<file path="src/rtl/tile_pkg.sv">
// Shared encodings for the tile sequencer: FSM states, ROM read phases, rest-lane rule, lane decode.
// Latency: none, types and pure functions only.
// Backpressure: none.
package tile_pkg;

    typedef enum logic [2:0] {
        ST_IDLE,
        ST_FETCH_CURR,
        ST_FETCH_NEXT,
        ST_PLAY,
        ST_DONE
    } state_t;

    // ROM access is strobe-then-data: ISSUE drives rom_rd, WAIT is the cycle the data is valid.
    typedef enum logic [1:0] {
        RD_IDLE,
        RD_ISSUE,
        RD_WAIT
    } rd_phase_t;

    localparam int MAX_LANES = 64;

    // A lane index equal to the lane count encodes a rest; anything above is treated the same way.
    function automatic logic is_rest(input int unsigned lane_idx, input int unsigned lanes);
        return lane_idx >= lanes;
    endfunction

    function automatic logic [MAX_LANES-1:0] lane_onehot(input int unsigned lane_idx,
                                                         input int unsigned lanes);
        logic [MAX_LANES-1:0] oh;
        oh = '0;
        if (!is_rest(lane_idx, lanes))
            oh = MAX_LANES'(1) << lane_idx;
        return oh;
    endfunction

endpackage

</file>
<file path="src/rtl/tile_sequencer_if.sv">
// Song ROM port: read strobe plus address out, lane/hold back one cycle later.
// Latency: data valid the cycle after rom_rd.
// Backpressure: none, the ROM always answers.
interface tile_sequencer_if #(
    parameter int LANES    = 12,
    parameter int SONG_LEN = 12,
    parameter int HOLD_W   = 4
);
    localparam int AW = (SONG_LEN > 1) ? $clog2(SONG_LEN) : 1;
    localparam int LW = $clog2(LANES + 1);

    logic              rom_rd;
    logic [AW-1:0]     rom_addr;
    logic [LW-1:0]     rom_lane;
    logic [HOLD_W-1:0] rom_hold;

    modport master (output rom_rd, output rom_addr, input rom_lane, input rom_hold);
    modport slave  (input rom_rd, input rom_addr, output rom_lane, output rom_hold);
endinterface

</file>
<file path="src/rtl/beat_divider.sv">
// Beat divider: counts 0..BEAT_CYCLES-1, one-cycle tick on the terminal count, beat high in first half.
// Latency: tick is combinational from the count register.
// Backpressure: en low freezes the count; active low clears it so every play starts a fresh beat.
module beat_divider #(
    parameter int BEAT_CYCLES = 50000000
) (
    input  logic clk,
    input  logic rst_n,
    input  logic active,
    input  logic en,
    output logic tick,
    output logic beat
);
    localparam int CW = $clog2(BEAT_CYCLES);
    localparam logic [CW-1:0] TERM = CW'(BEAT_CYCLES - 1);
    localparam logic [CW-1:0] HALF = CW'(BEAT_CYCLES / 2);

    logic [CW-1:0] count;

    always_ff @(posedge clk or negedge rst_n) begin
        if (!rst_n)
            count <= '0;
        else if (!active)
            count <= '0;
        else if (en)
            count <= (count == TERM) ? '0 : count + 1'b1;
    end

    assign tick = active && en && (count == TERM);
    assign beat = active && (count < HALF);
endmodule

</file>
<file path="src/rtl/tile_sequencer.sv">
// Song sequencer: beats from CLOCK_50, walks the song ROM, shows current/next lanes, scores keys (TILE_LOOP_EN: loop song forever).
// Latency: start to PLAY in 4 cycles; scoring and note advance on the beat's terminal cycle.
// Backpressure: pause freezes divider, FSM, prefetch and score; start ignored while paused or playing.
module tile_sequencer
    import tile_pkg::*;
#(
    parameter int LANES       = 12,
    parameter int SONG_LEN    = 12,
    parameter int BEAT_CYCLES = 50000000,
    parameter int HOLD_W      = 4,
    parameter int SCORE_W     = 17,
    parameter int SCORE_MAX   = 9990,
    parameter int POINTS      = 10,
    localparam int AW = (SONG_LEN > 1) ? $clog2(SONG_LEN) : 1,
    localparam int LW = $clog2(LANES + 1)
) (
    input  logic               CLOCK_50,
    input  logic               reset_n,
    input  logic               start,
    input  logic               pause,
    input  logic [LANES-1:0]   keys,
    tile_sequencer_if.master   rom,
    output logic [LANES-1:0]   curr_note,
    output logic [LANES-1:0]   next_note,
    output logic [HOLD_W-1:0]  hold_left,
    output logic [AW-1:0]      game_frame,
    output logic               beat,
    output logic [SCORE_W-1:0] score,
    output logic               hit,
    output logic               miss,
    output logic               playing,
    output logic               done
);
    localparam logic [LW-1:0]      REST_LANE  = LW'(LANES);
    localparam logic [AW-1:0]      LAST_FRAME = AW'(SONG_LEN - 1);
    localparam logic [SCORE_W:0]   SAT        = (SCORE_W + 1)'(SCORE_MAX);
    localparam logic [SCORE_W:0]   PTS        = (SCORE_W + 1)'(POINTS);
    localparam logic [HOLD_W-1:0]  HOLD_ONE   = HOLD_W'(1);

    state_t            state, state_d;
    rd_phase_t         phase, phase_d;
    logic [LW-1:0]     curr_lane, next_lane;
    logic [HOLD_W-1:0] next_hold;
    logic              in_play, beat_tick, curr_rest, advance, song_end;
    logic [AW-1:0]     frame_inc;
    logic [SCORE_W:0]  score_sum;
    logic [SCORE_W-1:0] score_sat;
    logic [HOLD_W-1:0] rom_hold_min1, next_hold_min1;

    assign in_play   = (state == ST_PLAY);
    assign curr_rest = is_rest(32'(curr_lane), LANES);
    assign advance   = beat_tick && (hold_left <= HOLD_ONE);
    assign frame_inc = (game_frame == LAST_FRAME) ? '0 : game_frame + 1'b1;
`ifdef TILE_LOOP_EN
    assign song_end  = 1'b0;
`else
    assign song_end  = advance && (game_frame == LAST_FRAME);
`endif

    assign score_sum      = {1'b0, score} + PTS;
    assign score_sat      = (score_sum > SAT) ? SAT[SCORE_W-1:0] : score_sum[SCORE_W-1:0];
    assign rom_hold_min1  = (rom.rom_hold == '0) ? HOLD_ONE : rom.rom_hold;
    assign next_hold_min1 = (next_hold == '0) ? HOLD_ONE : next_hold;

    beat_divider #(.BEAT_CYCLES(BEAT_CYCLES)) u_beat_divider (
        .clk    (CLOCK_50),
        .rst_n  (reset_n),
        .active (in_play),
        .en     (in_play && !pause),
        .tick   (beat_tick),
        .beat   (beat)
    );

    always_ff @(posedge CLOCK_50 or negedge reset_n) begin
        if (!reset_n) begin
            state <= ST_IDLE;
            phase <= RD_IDLE;
        end else begin
            state <= state_d;
            phase <= phase_d;
        end
    end

    always_comb begin
        state_d = state;
        phase_d = phase;
        if (!pause) begin
            case (state)
                ST_IDLE, ST_DONE: begin
                    if (start) begin
                        state_d = ST_FETCH_CURR;
                        phase_d = RD_ISSUE;
                    end
                end
                ST_FETCH_CURR: begin
                    if (phase == RD_WAIT) begin
                        state_d = ST_FETCH_NEXT;
                        phase_d = RD_ISSUE;
                    end else begin
                        phase_d = RD_WAIT;
                    end
                end
                ST_FETCH_NEXT: begin
                    if (phase == RD_WAIT) begin
                        state_d = ST_PLAY;
                        phase_d = RD_IDLE;
                    end else begin
                        phase_d = RD_WAIT;
                    end
                end
                ST_PLAY: begin
                    if (song_end) begin
                        state_d = ST_DONE;
                        phase_d = RD_IDLE;
                    end else if (advance) begin
                        phase_d = RD_ISSUE;
                    end else if (phase == RD_ISSUE) begin
                        phase_d = RD_WAIT;
                    end else begin
                        phase_d = RD_IDLE;
                    end
                end
                default: begin
                    state_d = ST_IDLE;
                    phase_d = RD_IDLE;
                end
            endcase
        end
    end

    always_ff @(posedge CLOCK_50 or negedge reset_n) begin
        if (!reset_n) begin
            curr_lane  <= REST_LANE;
            next_lane  <= REST_LANE;
            next_hold  <= '0;
            hold_left  <= '0;
            game_frame <= '0;
            score      <= '0;
        end else if (!pause) begin
            case (state)
                ST_IDLE, ST_DONE: begin
                    if (start) begin
                        game_frame <= '0;
                        score      <= '0;
                    end
                end
                ST_FETCH_CURR: begin
                    if (phase == RD_WAIT) begin
                        curr_lane <= rom.rom_lane;
                        hold_left <= rom_hold_min1;
                    end
                end
                ST_FETCH_NEXT: begin
                    if (phase == RD_WAIT) begin
                        next_lane <= rom.rom_lane;
                        next_hold <= rom.rom_hold;
                    end
                end
                ST_PLAY: begin
                    if (beat_tick && !curr_rest && (keys == curr_note))
                        score <= score_sat;
                    if (song_end) begin
                        curr_lane <= REST_LANE;
                        next_lane <= REST_LANE;
                        hold_left <= '0;
                    end else if (advance) begin
                        curr_lane  <= next_lane;
                        hold_left  <= next_hold_min1;
                        game_frame <= frame_inc;
                    end else begin
                        if (beat_tick)
                            hold_left <= hold_left - 1'b1;
                        if (phase == RD_WAIT) begin
                            next_lane <= rom.rom_lane;
                            next_hold <= rom.rom_hold;
                        end
                    end
                end
                default: ;
            endcase
        end
    end

    // Prefetch always targets the entry after the current frame, so it also serves the initial next fetch.
    assign rom.rom_rd   = !pause && (phase == RD_ISSUE);
    assign rom.rom_addr = !rom.rom_rd ? '0 : (state == ST_FETCH_CURR) ? '0 : frame_inc;

    assign curr_note = LANES'(lane_onehot(32'(curr_lane), LANES));
    assign next_note = LANES'(lane_onehot(32'(next_lane), LANES));
    assign hit       = beat_tick && !curr_rest && (keys == curr_note);
    assign miss      = beat_tick && !curr_rest && (keys != curr_note);
    assign playing   = in_play;
    assign done      = (state == ST_DONE);
endmodule

</file>
<file path="src/flat_wrapper.sv">
// flat-port wrapper written by rule: the top's interface ports become plain ports
module tile_sequencer_flat import tile_pkg::*;
#(
    parameter int LANES       = 12,
    parameter int SONG_LEN    = 12,
    parameter int BEAT_CYCLES = 50000000,
    parameter int HOLD_W      = 4,
    parameter int SCORE_W     = 17,
    parameter int SCORE_MAX   = 9990,
    parameter int POINTS      = 10,
    localparam int AW = (SONG_LEN > 1) ? $clog2(SONG_LEN) : 1,
    localparam int LW = $clog2(LANES + 1)
)
  (CLOCK_50, reset_n, start, pause, keys, curr_note, next_note, hold_left, game_frame, beat, score, hit, miss, playing, done, rom_rom_rd, rom_rom_addr, rom_rom_lane, rom_rom_hold);
  tile_sequencer_if #(.LANES(LANES), .SONG_LEN(SONG_LEN), .HOLD_W(HOLD_W)) rom_i ();
  input  logic CLOCK_50;
  input  logic reset_n;
  input  logic start;
  input  logic pause;
  input  logic [LANES-1:0] keys;
  output logic [LANES-1:0] curr_note;
  output logic [LANES-1:0] next_note;
  output logic [HOLD_W-1:0] hold_left;
  output logic [AW-1:0] game_frame;
  output logic beat;
  output logic [SCORE_W-1:0] score;
  output logic hit;
  output logic miss;
  output logic playing;
  output logic done;
  output wire logic [$bits(rom_i.rom_rd)-1:0] rom_rom_rd;
  output wire logic [$bits(rom_i.rom_addr)-1:0] rom_rom_addr;
  input wire logic [$bits(rom_i.rom_lane)-1:0] rom_rom_lane;
  input wire logic [$bits(rom_i.rom_hold)-1:0] rom_rom_hold;
  assign rom_rom_rd = rom_i.rom_rd;
  assign rom_rom_addr = rom_i.rom_addr;
  assign rom_i.rom_lane = rom_rom_lane;
  assign rom_i.rom_hold = rom_rom_hold;
  tile_sequencer #(.LANES(LANES), .SONG_LEN(SONG_LEN), .BEAT_CYCLES(BEAT_CYCLES), .HOLD_W(HOLD_W), .SCORE_W(SCORE_W), .SCORE_MAX(SCORE_MAX), .POINTS(POINTS)) u_core (.CLOCK_50(CLOCK_50), .reset_n(reset_n), .start(start), .pause(pause), .keys(keys), .rom(rom_i), .curr_note(curr_note), .next_note(next_note), .hold_left(hold_left), .game_frame(game_frame), .beat(beat), .score(score), .hit(hit), .miss(miss), .playing(playing), .done(done));
endmodule
</file>
<file path="config.mk">
export PLATFORM = ihp-sg13g2
export DESIGN_NAME = tile_sequencer_flat
export DESIGN_NICKNAME = d
export VERILOG_FILES = /design/src/rtl/tile_pkg.sv /design/src/rtl/tile_sequencer_if.sv /design/src/rtl/beat_divider.sv /design/src/rtl/tile_sequencer.sv /design/src/flat_wrapper.sv
export SDC_FILE = /design/constraint.sdc
export NUM_CORES = 1
export LEC_CHECK = 0
export BUFFER_PORTS_ARGS = -buffer_cell sg13g2_buf_2
export CAP_MARGIN = 10
export CORE_MARGIN = 35
export CORE_UTILIZATION = 35
export CTS_BUF_LIST = sg13g2_buf_16
export DETAILED_ROUTE_END_ITERATION = 10
export PLACE_DENSITY = 0.63
export SLEW_MARGIN = 20
export SYNTH_ARGS = -nofsm -noshare
export SYNTH_HDL_FRONTEND = slang
export SYNTH_HIERARCHICAL = 1
export SYNTH_SLANG_ARGS = --single-unit
</file>
<file path="constraint.sdc">
create_clock -name CLOCK_50 -period 3.1 [get_ports CLOCK_50]
set_input_delay 0.62 -clock CLOCK_50 [delete_from_list [all_inputs] [get_ports CLOCK_50]]
set_output_delay 0.62 -clock CLOCK_50 [all_outputs]
set_load 0.01 [all_outputs]
</file>
# Word-level counts from Yosys, hierarchy flattened
# Cells that the tools add are included.
# word_totals
reg_bits	68
input_bits	24
elab_cells	117
# op_classes
add_sub_neg	4
n_lt_le_gt_ge	5
eq_ne	22
shifts	2
muxes	47
bitwise_logic	1
n_reduce_logical	27
# op_table
cell	n
4-bit 2-to-1 mux	21
26-bit 2-to-1 mux	3
17-bit 2-to-1 mux	3
4-bit case mux with 2 select lines	5
17-bit case mux with 2 select lines	1
26-bit by 1-bit adder with 26-bit output, second input constant	1
26-bit equality test, second input constant	1
26-bit by 25-bit less-than comparator with 1-bit output, second input constant	1
12-bit 2-to-1 mux	2
1-bit by 4-bit left shift with 12-bit output, first input constant	2
17-bit by 4-bit adder with 18-bit output, second input constant	1
18-bit by 14-bit greater-than comparator with 1-bit output, second input constant	1
4-bit AND reduction	4
2-bit inequality test, second input constant	7
12-bit equality test	1
2-bit 2-to-1 mux	6
3-bit 2-to-1 mux	4
12-bit inequality test	1
3-bit case mux with 4 select lines	1
1-bit logical AND	10
5-bit AND reduction	2
4-bit >= comparator, second input constant	2
4-bit logical NOT	2
2-bit case mux with 4 select lines	1
other kinds (19)	25

# Longest topological paths before layout
# Gate-level depths: netlist of the first run.
# logic_depth
ltp_word	8
depth_mapped	14

# Modules after synthesis
# Netlist of the first run, hierarchy kept.
# by_module_without_submodules
module	n_inst	cells_per_inst	area_per_inst_um2	seq_area_each_um2
tile_sequencer	1	393	5114.4	1861.6
beat_divider	1	157	2634.5	1273.7

# Worst setup path before layout of the first run
# No wires, ideal clock.
# synth_timing
kind	input to output
start	input pause
end	output hit
arrival_time_ns	1.913
path_slack_ns	0.567
path_stages	10
path_buffers	1
cell_sequence	nor2_1 > nand2b_1 > inv_1 > nand3_1 > nor4_1 > and4_1 > o21ai_1 > or4_1 > buf_4 > inv_8
# synth_between
elab_chain_len	6
# synth_rtl
element	line	rtl
start: declaration	flat_wrapper.sv:19	input logic pause;
1-bit logical NOT	tile_sequencer.sv:69	.en (in_play && !pause),
1-bit logical AND	tile_sequencer.sv:69	
1-bit logical AND (2 in a row)	beat_divider.sv:29	assign tick = active && en && (count == TERM);
net u_core.beat_tick	tile_sequencer.sv:44	logic in_play, beat_tick, curr_rest, advance, song_end;
1-bit logical AND (2 in a row)	tile_sequencer.sv:190	assign hit = beat_tick && !curr_rest && (keys == curr_note);
end: declaration	flat_wrapper.sv:27	output logic hit;
# The timed path passes the listed nets, and every way through them passes these cells.

# Worst setup path in the final report of the first run
# Same ends and word-level chain as after synthesis.

==> impl_results.rst, run 1 <==
.. list-table::
   :header-rows: 1

   * - Metric
     - Value
   * - CTS tree
     - built
   * - Number of core rows
     - 38
   * - Portion of synthesized cell area occupied by the leading cell type
     - 40.5%
   * - Max-slew violation count
     - 0
   * - Number of antenna violations at the first check in global routing
     - 0
   * - I/O pin count
     - 83
   * - Number of tap cells added at floorplan
     - 0
   * - Pin slew with the least headroom to its limit
     - 373 ps
   * - Setup Crit Path Kind
     - input pin to output pin
   * - Effective utilization at floorplan
     - 36.4%
   * - I/O Buffers
     - 78
   * - Clock Tree Buf Depth
     - 2
   * - Worst-case setup margin in the final layout
     - 223 ps
   * - Die height
     - 219 um
   * - Critical hold path startpoint
     - u_core/score[13]
   * - Clock slew at reported path FFs
     - 20 ps
   * - Dpl hpwl
     - 15.8 mm
   * - Final worst-path cycle share
     - 92.8%
   * - DRC Markers
     - 0
   * - Count of mapped cells out of synthesis
     - 550
   * - Hold_ws
     - 330 ps
   * - Fillers
     - 1342
   * - Worst reg-to-reg setup slack
     - 590 ps
   * - WP data arrival
     - 2260 ps
   * - Worst clock skew
     - 11.1 ps
   * - Total Negative Setup Slacks
     - 0 ps
   * - Peak supply drop
     - 3210 uV
   * - Class of the worst hold path
     - flop to flop
   * - Max-slew headroom at the worst pin
     - 85.1%
   * - Placer congestion estimate
     - 0.556
   * - Main area contributors after synthesis
     - dfrbpq_1 (40%), nor2_1 (7.3%), o21ai_1 (5.5%)
   * - Pre-CTS setup slack
     - 162 ps
   * - Total setup buffers inserted after CTS
     - 0
   * - Via count of the first global-routing pass
     - 4281
   * - Number of H-tree levels
     - 4
   * - Fin crit period
     - 2880 ps
   * - Layout Area Growth over Synthesis
     - 19.2%
   * - Critical path's largest stage delay
     - 340 ps
   * - Per-cell routed wire length
     - 30.2 um
   * - Share of layout cells above drive strength 1
     - 16.4%
   * - Detail Route Antenna Nets
     - 0
   * - Critical-path cell with the highest stage delay
     - or4_1
   * - Endpoint required time on the critical path
     - 2480 ps
   * - Number of sinks handled by clock tree synthesis
     - 64
   * - Metal4 routing resource usage after global routing
     - 0%
   * - Number of buffers inserted by hold repair at cts
     - 0
   * - Horiz. Die Dim
     - 219 um
   * - Drt total wl
     - 19.6 mm
   * - Resized cells post-CTS
     - 0
   * - Number of distinct library cells after synthesis
     - 35
   * - Clock Latency Late Sink
     - 210 ps
   * - Cells along the critical path
     - buf_2 > nor2_1 > nand2b_1 > inv_1 > nand3_1 > nor4_1 > and4_1 > o21ai_1 > or4_1 > inv_8 > buf_2
   * - Post-Syn Area per Cell
     - 14.1 sq um
   * - Cell total after placement
     - 634
   * - Wire length of the first global-routing pass
     - 29.7 mm
   * - GRT Metal2 Usage
     - 12.8%
   * - Number of endpoints failing setup at the final stage
     - 0
   * - Critical path fanouts, max
     - 6
   * - Area of the die
     - 0.0479 sq mm
   * - Highest clock rate
     - 0.348 GHz
   * - Cell count of the worst reg-to-reg path
     - 13
   * - First-pass DRT Iterations
     - 5
   * - Cell depth of the worst min-delay path
     - 2
   * - Kind of end point of the critical path
     - output pin
   * - RSZ-0062 raised after global routing
     - no
   * - Vias
     - 4296
   * - Crit Reg-Reg Endpoint
     - u_core/next_lane[1]
   * - Root buf cell
     - buf_16
   * - Pins over their fanout limit
     - 1
   * - Core Box Area
     - 0.0213 sq mm
   * - Number of antenna repair diodes
     - 0
   * - Iter 0 DRT Violations
     - 202
   * - Hold worst-path end
     - u_core/score[13]
   * - Hold Vio Cnt, Final
     - 0
   * - Final nets
     - 677
   * - Worst flop-to-flop path startpoint
     - u_core/state[2]
   * - Portion of the post-synthesis area used by sequential elements
     - 40.5%
   * - Sum of internal, switching and leakage power
     - 2.57 mW
   * - Flops & latches, synth
     - 64
   * - Most used cell, CP
     - buf_2
   * - Pin count of the biggest net entering global routing
     - 17
   * - # Max-Cap Violations
     - 0
   * - Detail-routed via count per cell
     - 6.60
   * - Cell type with the largest total area after synthesis
     - dfrbpq_1
   * - Total standard cell area after synthesis
     - 0.00775 sq mm
   * - Total global routing track utilization
     - 5.34%
   * - Leakage power figure
     - 801 nW
   * - Num CTS Buffers
     - 17
   * - Status
     - finished, violations left
   * - Startpoint type of the worst setup path
     - input pin
   * - Most heavily used metal layer in global routing
     - Metal2
   * - Metal3 routing resource usage after global routing
     - 8.91%
   * - Warnings, synthesis
     - 5
   * - Failing checks
     - max-fanout violations
   * - GRT overflow
     - 0
   * - Power per cell area
     - 278 mW/mm^2
   * - Count of non-filler cells in the finished layout
     - 651
==> how the worst max path moves through the flow <==
stage / end / slack (ps) / startpoint / cells past startpoint
after global routing: hit / 50 / pause / 11
final: hit / 220 / pause / 11
after global placement: u_core/state[0] / 370 / pause / 14
after detailed placement: u_core/curr_lane[2] / 160 / pause / 14
after CTS: hit / 230 / pause / 11
after floorplan: hit / 570 / pause / 10
==> worst max-delay path: cells and delay by family <==
family	cells	cell delay [ps]
buffers and inverters	4	300
AND/OR/NAND/NOR	6	1210
AO/OA/AOI/OAI	1	130
==> area by class of cell <==
class                   count  area [sq um]  area share [%]
flip-flops and latches     64          3140            33.9
multi-input cells         431          4220            45.6
tie cells                   4          29.0           0.314
clock buffers              17           771            8.35
inverters                  26           154            1.67
repair buffers            109           933            10.1
==> cell usage after synthesis (all sizes together) <==
cell type	n
a21o	13
a21oi	35
a221oi	5
a22oi	11
and2	22
and3	6
and4	8
buf	28
dfrbpq	64
inv	26
mux2	8
nand2	40
nand2b	21
nand3	23
nand3b	3
nand4	24
nor2	84
nor2b	15
nor3	21
nor4	6
o21ai	47
or2	5
or3	3
or4	2
tielo	1
xnor2	11
xor2	18
==> per-stage QoR <==
step / cell area [sq um] / util, %
after detailed placement: 8470 / 39.7
after global placement: 8470 / 39.7
after CTS: 9240 / 43.4
after floorplan: 7770 / -
after global routing: 9240 / 43.4
final: 9240 / 43.4
==> layout by cell type (no fill, tap or decap), drive strengths merged <==
master  synthesis  layout
and3            6       6
buf            28     126
or2             5       5
xnor2          11      11
nand2          40      40
nor4            6       6
dfrbpq         64      64
nand2b         21      21
a221oi          5       5
a21o           13      13
o21ai          47      47
a22oi          11      11
xor2           18      18
nor2           84      84
mux2            8       8
nand3          23      23
nand3b          3       3
and2           22      22
a21oi          35      35
nor2b          15      15
inv            26      26
and4            8       8
or3             3       3
nor3           21      21
tielo           1       4
nand4          24      24
or4             2       2
==> kinds of logic after synthesis <==
| group | after synthesis | share of synthesized area (%) |
|---|---|---|
| and+or+nand+nor | 283 | 32.8 |
| buffers and inverters | 54 | 5.03 |
| other | 1 | 0.0937 |
| xor gates and xnor gates | 29 | 5.43 |
| muxes | 8 | 1.87 |
| AOI/OAI and AO/OA | 111 | 14.3 |
| DFF | 64 | 40.5 |
==> flip-flops by register name (all words and copies together), names as in the netlist <==
| signal | count |
|---|---|
| u_core/game_frame | 4 |
| u_core/u_beat_divider/count | 26 |
| u_core/next_hold | 4 |
| u_core/score | 13 |
| u_core/next_lane | 4 |
| u_core/state | 3 |
| u_core/phase | 2 |
| u_core/hold_left | 4 |
| u_core/curr_lane | 4 |
==> per-layer routing <==
layer   wire [um]  part of all wire, %
Metal5         19                0.097
Metal2       9890                   50
Metal4        533                  2.7
Metal3       9210                   47
==> report_power, final <==
part / switching [mW] / total, mW / internal [mW]
clock network: 0.293 / 1.08 / 0.789
registers: 0.0672 / 1.28 / 1.21
logic: 0.113 / 0.206 / 0.0927
(Power assumes the default switching activity.)
==> run 2: changes to the inputs <==
--- a/config.mk
+++ b/config.mk
@@ -5,13 +5,15 @@
 export SDC_FILE = /design/constraint.sdc
 export NUM_CORES = 1
 export LEC_CHECK = 0
+export ABC_AREA = 1
 export BUFFER_PORTS_ARGS = -buffer_cell sg13g2_buf_2
 export CAP_MARGIN = 10
+export CORE_ASPECT_RATIO = 1.25
 export CORE_MARGIN = 35
 export CORE_UTILIZATION = 35
 export CTS_BUF_LIST = sg13g2_buf_16
 export DETAILED_ROUTE_END_ITERATION = 10
-export PLACE_DENSITY = 0.63
+export PLACE_DENSITY = 0.64
 export SLEW_MARGIN = 20
 export SYNTH_ARGS = -nofsm -noshare
 export SYNTH_HDL_FRONTEND = slang
==> impl_results.rst, run 2 <==
.. list-table::
   :header-rows: 1

   * - Metric
     - Value
   * - Endpoint required time on the critical path
     - 2480 ps (about the same)
   * - Leakage power figure
     - 780 nW (-2.7%)
   * - Dpl hpwl
     - 13.9 mm (-12%)
   * - Worst-case setup margin in the final layout
     - 684 ps (+461 ps)
   * - Total internal power
     - 2.04 mW (-2.5%)
   * - Most used standard cell by instance count after synthesis
     - inv_1
   * - Most used flip-flop cell after synthesis
     - dfrbpq_1
   * - Die height
     - 233 um (+6.4%)
   * - Hold_ws
     - 288 ps (-41.5 ps)
   * - Endpoint of the worst setup timing path
     - hit
   * - Critical path fanouts, max
     - 4 (-2)
   * - Sum of internal, switching and leakage power
     - 2.46 mW (-4.0%)
   * - Number of antenna violations at the first check in global routing
     - 0 (unchanged)
   * - Main area contributors after synthesis
     - dfrbpq_1 (42%), nand2_1 (8.1%), inv_1 (6.3%)
   * - Total global routing track utilization
     - 4.91% (-0.43 points)
   * - Count of non-filler cells in the finished layout
     - 667 (+2.5%)
   * - Root buf cell
     - buf_16
   * - Registers with the most flip-flops
     - u_core/u_beat_divider/count: 26 flops, u_core/score: 13 flops
   * - Placer congestion estimate
     - 0.541 (-2.8%)
   * - Number of core rows
     - 42 (+11%)
   * - Depth of the critical timing path with buffers and inverters included
     - 11 (unchanged)
   * - Share of layout cells above drive strength 1
     - 21.3% (+4.9 points)
   * - Number of H-tree levels
     - 4 (unchanged)
   * - Simple-gate portion of the synthesized area
     - 35.1% (+2.2 points)
   * - Number of endpoints failing setup at the final stage
     - 0 (unchanged)
   * - Iter 0 DRT Violations
     - 205 (+1.5%)
   * - Startpoint type of the worst setup path
     - input pin
   * - Max-slew headroom at the worst pin
     - 85.9% (+0.78 points)
   * - Cell total after placement
     - 650 (+2.5%)
   * - Portion of the post-synthesis area used by sequential elements
     - 42.2% (+1.8 points)
   * - Number of tap cells added at floorplan
     - 0 (unchanged)
   * - Setup Crit Path Kind
     - input pin to output pin
   * - Drt total wl
     - 16.9 mm (-14%)
   * - # Max-Cap Violations
     - 0 (unchanged)
   * - Per-cell routed wire length
     - 25.3 um (-16%)
   * - Area of the die
     - 0.0466 sq mm (-2.6%)
   * - Max reg flops
     - 26 (unchanged)
   * - Failing checks
     - max-fanout violations
   * - Fillers
     - 1306 (-2.7%)
   * - Layout Area Growth over Synthesis
     - 20.1%
   * - Top library cells by usage in the layout, fill and taps aside
     - inv_1 (86), nand2_1 (83), buf_2 (78)
   * - Detail-routed via count per cell
     - 5.98 (-9.4%)
   * - WP data arrival
     - 1800 ps (-460 ps)
   * - Worst reg-to-reg setup slack
     - 1060 ps (+470 ps)
   * - Vias
     - 3987 (-7.2%)
   * - RSZ-0062 raised after global routing
     - no
   * - Critical path's largest stage delay
     - 200 ps (-140 ps)
   * - Commonest non-fill, non-tap cell in the layout
     - inv_1
   * - Most used cell, CP
     - inv_1
   * - Net load switching power
     - 0.423 mW (-11%)
   * - DRC Markers
     - 0 (unchanged)
   * - Switch share
     - 17.2% (-1.3 points)
   * - Fin crit period
     - 2420 ps (-461 ps)
   * - Post-synthesis share of cell area spent on xor and xnor gates
     - 3.32% (-2.1 points)
   * - Dominant combinational cell family by area after synthesis
     - simple AND/OR/NAND/NOR gates
   * - Max-slew violation count
     - 0 (unchanged)
   * - Relative contribution of combinational cells to total power
     - 6.6% (-1.4 points)
   * - Crit path buffers/inverters
     - 5 (+1)
   * - Cell area after layout
     - 0.00892 sq mm (-3.5%)
   * - Final nets
     - 693 (+2.4%)
   * - Top cells by count, synth
     - inv_1 (86), nand2_1 (83), dfrbpq_1 (64), nor2_1 (64), a21oi_1 (41)
   * - Pins over their fanout limit
     - 1 (unchanged)
   * - Via count of the first global-routing pass
     - 4048 (-5.4%)
   * - Clock network fraction of design power
     - 43.8% (+1.6 points)
   * - I/O Buffers
     - 78 (unchanged)
   * - Flops & latches, synth
     - 64 (unchanged)
   * - Count of mapped cells out of synthesis
     - 562 (+2.2%)
   * - Clock slew at reported path FFs
     - 20 ps (about the same)
   * - Complex-gate fraction of the synthesized area
     - 10.8% (-3.5 points)
   * - Pin count of the biggest net entering global routing
     - 17 (unchanged)
   * - Post-Syn Area per Cell
     - 13.2 sq um (-6.3%)
   * - CTS tree
     - built
   * - Kind of cell adding the most delay to the critical path
     - simple AND/OR/NAND/NOR gates
   * - Fin util
     - 43.2% (-0.18 points)
   * - Peak supply drop
     - 4880 uV (+52%)
   * - Warnings, synthesis
     - 5 (unchanged)
   * - Sequential power share
     - 49.6% (-0.2 points)
   * - Pin slew with the least headroom to its limit
     - 353 ps (-19.4 ps)
   * - I/O pin count
     - 83 (unchanged)
   * - First-pass DRT Iterations
     - 4 (-1)
   * - Worst clock skew
     - 4.31 ps (-6.80 ps)
   * - Number of sinks handled by clock tree synthesis
     - 64 (unchanged)
   * - Final worst-path cycle share
     - 77.9% (-15 points)
   * - Cell type with the largest total area after synthesis
     - dfrbpq_1
   * - Clock Tree Buf Depth
     - 2 (unchanged)
   * - Cell depth of the worst min-delay path
     - 2 (unchanged)
   * - Hold Vio Cnt, Final
     - 0 (unchanged)
   * - Crit Reg-Reg Endpoint
     - u_core/curr_lane[2]
   * - Worst setup path start
     - pause
   * - Number of distinct library cells after synthesis
     - 34 (-2.9%)
   * - Total setup buffers inserted after CTS
     - 0 (unchanged)
   * - Wire length of the first global-routing pass
     - 26.2 mm (-12%)
   * - Number of antenna repair diodes
     - 0 (unchanged)
   * - Worst flop-to-flop path startpoint
     - u_core/u_beat_divider/count[20]
   * - Number of buffers inserted by hold repair at cts
     - 0 (unchanged)
   * - Total Negative Setup Slacks
     - 0 ps (unchanged)
   * - Effective utilization at floorplan
     - 35.9% (-0.43 points)
   * - Class of the worst hold path
     - flop to flop
   * - Detail Route Antenna Nets
     - 0 (unchanged)
   * - Cells along the critical path
     - buf_2 > nor3_1 > inv_1 > nor2_1 > nand2_1 > nor2_1 > inv_1 > a21oi_1 > nand3_1 > inv_1 > buf_2
   * - Resized cells post-CTS
     - 0 (unchanged)
   * - Status
     - finished, violations left
   * - Power per cell area
     - 276 mW/mm^2 (-0.55%)
   * - Register with the most flip-flops
     - u_core/u_beat_divider/count
   * - Core Box Area
     - 0.0207 sq mm (-3.1%)
   * - Kind of end point of the critical path
     - output pin
   * - Critical-path cell with the highest stage delay
     - nand3_1
   * - Pre-CTS setup slack
     - 675 ps (+513 ps)
   * - Multiplexer fraction of the synthesized cell area
     - 0% (-1.9 points)
   * - Post-Place Cell Area
     - 0.00815 sq mm (-3.8%)
   * - Cell count of the worst reg-to-reg path
     - 15 (+2)
   * - GRT overflow
     - 0 (unchanged)
   * - Total standard cell area after synthesis
     - 0.00742 sq mm (-4.2%)
   * - Highest clock rate
     - 0.414 GHz (+19%)
   * - Portion of synthesized cell area occupied by the leading cell type
     - 42.2% (+1.8 points)
   * - Horiz. Die Dim
     - 200 um (-8.5%)
   * - Num CTS Buffers
     - 17 (unchanged)
   * - Clock Latency Late Sink
     - 210 ps (about the same)
## run 2: layout make-up
class / instances / area, sq um / area share (%)
tie: 4 / 29.0 / 0.326
sequential: 64 / 3140 / 35.2
multi-input combinational: 397 / 3650 / 40.9
clock buffer: 17 / 771 / 8.65
timing repair buffer: 96 / 838 / 9.40
inverter: 89 / 497 / 5.57
## run 2: kinds of logic (layout without fill, tap and decap cells)
| family | Yosys count | after routing |
|---|---|---|
| compound gates | 83 | 83 |
| xor+xnor | 17 | 17 |
| buf+inv | 100 | 202 |
| flops | 64 | 64 |
| other cells | 1 | 4 |
| simple gates | 297 | 297 |
## run 2: power by group through the flow
stage	clock (mW)	sequential [mW]	combinational, mW
after floorplan	0	1.22	0.104
after detailed placement	0	1.23	0.161
after global placement	0	1.23	0.157
after CTS	1.09	1.22	0.162
after global routing	1.13	1.23	0.181
final	1.08	1.22	0.162
## run 2: worst reg2reg max path, stage by stage (launching register included)
cell and delay, ps:
dfrbpq_1 200, inv_1 70, nor3_1 140, nand2_1 180, nor2_1 140, nand2_1 80, nor2_1 80, inv_1 90
nor3_1 130, nand2_1 180, inv_1 100, nor2_1 90, nor2_1 130, inv_1 130, a22oi_1 110, a21oi_1 70
## run 2: how the worst min path moves through the flow
| stage | startpoint | end |
|---|---|---|
| detailed placement | u_core/u_beat_divider/count[19] | u_core/u_beat_divider/count[19] |
| global placement | u_core/u_beat_divider/count[22] | u_core/u_beat_divider/count[22] |
| floorplan | u_core/u_beat_divider/count[19] | u_core/u_beat_divider/count[19] |
| finish | u_core/u_beat_divider/count[19] | u_core/u_beat_divider/count[19] |
| global route | u_core/u_beat_divider/count[19] | u_core/u_beat_divider/count[19] |
| CTS | u_core/u_beat_divider/count[19] | u_core/u_beat_divider/count[19] |
## run 2: layer usage
metal	wire [um]	GRT usage [%]	vias up
Metal5	0	0	-
Metal4	474	0.149	0
Metal3	7260	7.47	71
Metal2	9170	12.5	1824
Metal1	-	-	2092
==> run 3: changes to the inputs <==
--- a/config.mk
+++ b/config.mk
@@ -5,7 +5,7 @@
 export SDC_FILE = /design/constraint.sdc
 export NUM_CORES = 1
 export LEC_CHECK = 0
-export ABC_AREA = 1
+export ABC_AREA = 0
 export BUFFER_PORTS_ARGS = -buffer_cell sg13g2_buf_2
 export CAP_MARGIN = 10
 export CORE_ASPECT_RATIO = 1.25
@@ -13,7 +13,7 @@
 export CORE_UTILIZATION = 35
 export CTS_BUF_LIST = sg13g2_buf_16
 export DETAILED_ROUTE_END_ITERATION = 10
-export PLACE_DENSITY = 0.64
+export PLACE_DENSITY = 0.63
 export SLEW_MARGIN = 20
 export SYNTH_ARGS = -nofsm -noshare
 export SYNTH_HDL_FRONTEND = slang
==> constraint.sdc (replaced) <==
create_clock -name CLOCK_50 -period 2.41 [get_ports CLOCK_50]
set_input_delay 0.482 -clock CLOCK_50 [delete_from_list [all_inputs] [get_ports CLOCK_50]]
set_output_delay 0.482 -clock CLOCK_50 [all_outputs]
set_load 0.01 [all_outputs]
==> impl_results.rst, run 3 (synthesized netlist as in run 1, its figures left out) <==
.. list-table::
   :header-rows: 1

   * - Metric
     - Value
   * - Status
     - finished, violations left
   * - Failing checks
     - max-fanout violations
   * - Final nets
     - 688 (-0.72%)
   * - # Max-Cap Violations
     - 0 (unchanged)
   * - Number of antenna violations at the first check in global routing
     - 0 (unchanged)
   * - Critical path fanouts, max
     - 6 (+2)
   * - Total internal power
     - 2.69 mW (+32%)
   * - Number of H-tree levels
     - 4 (unchanged)
   * - WP data arrival
     - 1790 ps (about the same)
   * - Clock Latency Late Sink
     - 220 ps (about the same)
   * - Pin count of the biggest net entering global routing
     - 17 (unchanged)
   * - Class of the worst hold path
     - flop to flop
   * - Drt total wl
     - 18.4 mm (+9.1%)
   * - Relative contribution of combinational cells to total power
     - 8.0% (+1.4 points)
   * - Via count of the first global-routing pass
     - 4266 (+5.4%)
   * - Worst clock skew
     - 13.2 ps (+8.91 ps)
   * - Clock network fraction of design power
     - 42.2% (-1.6 points)
   * - Max-slew violation count
     - 0 (unchanged)
   * - Startpoint type of the worst setup path
     - input pin
   * - Total Metal3 wirelength after detailed routing
     - 8.33 mm (+15%)
   * - Detailed-routing wirelength on Metal2
     - 9.40 mm (+2.6%)
   * - Core Box Area
     - 0.0216 sq mm (+4.6%)
   * - Number of buffers inserted by hold repair at cts
     - 0 (unchanged)
   * - Detail-routed via count per cell
     - 6.57 (+9.9%)
   * - Vias
     - 4348 (+9.1%)
   * - Total setup buffers inserted after CTS
     - 0 (unchanged)
   * - Dpl hpwl
     - 14.8 mm (+6.6%)
   * - Sequential power share
     - 49.8% (+0.2 points)
   * - Number of endpoints failing setup at the final stage
     - 0 (unchanged)
   * - Detail Route Antenna Nets
     - 0 (unchanged)
   * - Pin slew with the least headroom to its limit
     - 302 ps (-51.1 ps)
   * - Number of tap cells added at floorplan
     - 0 (unchanged)
   * - Num CTS Buffers
     - 17 (unchanged)
   * - Power per cell area
     - 353 mW/mm^2 (+28%)
   * - Pins over their fanout limit
     - 1 (unchanged)
   * - Switch share
     - 18.1% (+0.95 points)
   * - GRT overflow
     - 0 (unchanged)
   * - Iter 0 DRT Violations
     - 264 (+29%)
   * - Final worst-path cycle share
     - 94.1%
   * - Sum of internal, switching and leakage power
     - 3.29 mW (+33%)
   * - Hold Vio Cnt, Final
     - 0 (unchanged)
   * - Commonest non-fill, non-tap cell in the layout
     - buf_2
   * - Clock slew at reported path FFs
     - 20 ps (about the same)
   * - Clock Tree Buf Depth
     - 2 (unchanged)
   * - Wire length of the first global-routing pass
     - 28.5 mm (+8.4%)
   * - Register with the most flip-flops
     - u_core/u_beat_divider/count
   * - Total Negative Setup Slacks
     - 0 ps (unchanged)
   * - Registers with the most flip-flops
     - u_core/u_beat_divider/count: 26 flops, u_core/score: 13 flops
   * - Fin crit period
     - 2270 ps
   * - DRC Markers
     - 0 (unchanged)
   * - Area of the die
     - 0.0480 sq mm (+3.0%)
   * - Placer congestion estimate
     - 0.607 (+12%)
   * - Per-cell routed wire length
     - 27.9 um (+9.9%)
   * - Metal4 wire len
     - 708 um (+49%)
   * - Share of layout cells above drive strength 1
     - 16.5% (-4.8 points)
   * - Effective utilization at floorplan
     - 35.9% (-0.085 points)
   * - I/O pin count
     - 83 (unchanged)
   * - Setup Crit Path Kind
     - input pin to output pin
   * - Root buf cell
     - buf_16
   * - RSZ-0062 raised after global routing
     - no
   * - Number of core rows
     - 43 (+2.4%)
   * - Layout Area Growth over Synthesis
     - 20.3%
   * - Top library cells by usage in the layout, fill and taps aside
     - buf_2 (79), nor2_1 (78), dfrbpq_1 (64)
   * - Total global routing track utilization
     - 5.19% (+0.28 points)
   * - Leakage power figure
     - 820 nW (+5.1%)
   * - Number of antenna repair diodes
     - 0 (unchanged)
   * - I/O Buffers
     - 78 (unchanged)
   * - Max-slew headroom at the worst pin
     - 87.9% (+2.0 points)
   * - Max reg flops
     - 26 (unchanged)
   * - Endpoint required time on the critical path
     - 1930 ps (-550 ps)
   * - Kind of end point of the critical path
     - output pin
   * - CTS tree
     - built
   * - Peak supply drop
     - 8730 uV (+79%)
   * - Net load switching power
     - 0.596 mW (+41%)
   * - Number of sinks handled by clock tree synthesis
     - 64 (unchanged)
   * - Die height
     - 236 um (+1.5%)
   * - First-pass DRT Iterations
     - 4 (unchanged)
   * - Horiz. Die Dim
     - 203 um (+1.4%)
   * - Highest clock rate
     - 0.441 GHz
## run 3: worst max-delay path, stage by stage
cell      delay, ps
buf_2            80
nor2_1           90
nand2b_1         90
inv_1            50
nand3_1         100
nor4_1          150
and4_2          260
o21ai_1          80
or4_1           250
inv_8            50
buf_2            90
## run 3: power groups by stage
stage	clock (mW)	sequential (mW)	combinational, mW
after floorplan	0	1.63	0.162
after global placement	0	1.65	0.257
after detailed placement	0	1.65	0.264
after CTS	1.41	1.64	0.268
after global routing	1.45	1.65	0.297
final	1.39	1.64	0.264
## run 3: final cells by class
| cell class | instances | area [sq um] |
|---|---|---|
| clock buffers | 17 | 771 |
| fillers | 1341 | 12300 |
| inverters | 26 | 154 |
| multi-input cells | 431 | 4220 |
| flip-flops and latches | 64 | 3140 |
| tie cells | 4 | 29.0 |
| repair buffers | 120 | 1010 |
## run 3: worst paths after layout
check                                      from                              end  slack [ps]  depth (start not counted)
max                                       pause                              hit         140                         11
min                        u_core/game_frame[2]             u_core/game_frame[2]         290                          1
max in group asynchronous               reset_n                  u_core/state[0]        1360                          3
min in group asynchronous               reset_n  u_core/u_beat_divider/count[23]         520                          1
max reg2reg                     u_core/state[1]              u_core/next_lane[1]         280                         13
min reg2reg                u_core/game_frame[2]             u_core/game_frame[2]         290                          1
## run 3: timing repair
action                                  CTS  global route
hold endpoints to repair                  0             0
endpoints found under the setup margin    0             1
resized for setup                         0             1
## run 3: layer usage
layer   vias up  track usage, %  part of all wire [%]
Metal5        -               0                     0
Metal1     2170               -                     -
Metal4        0               0                   3.8
Metal3      124            8.21                    45
Metal2     2054            13.1                    51
## run 3: metrics by stage
| stage | cells | hold slack [ps] | setup WS (ps) | utilization [%] | cell area [sq um] |
|---|---|---|---|---|---|
| after floorplan | 553 | 298 | 45.7 | - | 7770 |
| after global placement | 645 | 280 | 115 | 39.6 | 8550 |
| final | 662 | 289 | 141 | 43.1 | 9320 |
| after detailed placement | 645 | 286 | -14.4 | 39.6 | 8550 |
| after CTS | 662 | 291 | 90.6 | 43.1 | 9320 |
| after global routing | 662 | 316 | 12.3 | 43.1 | 9320 |
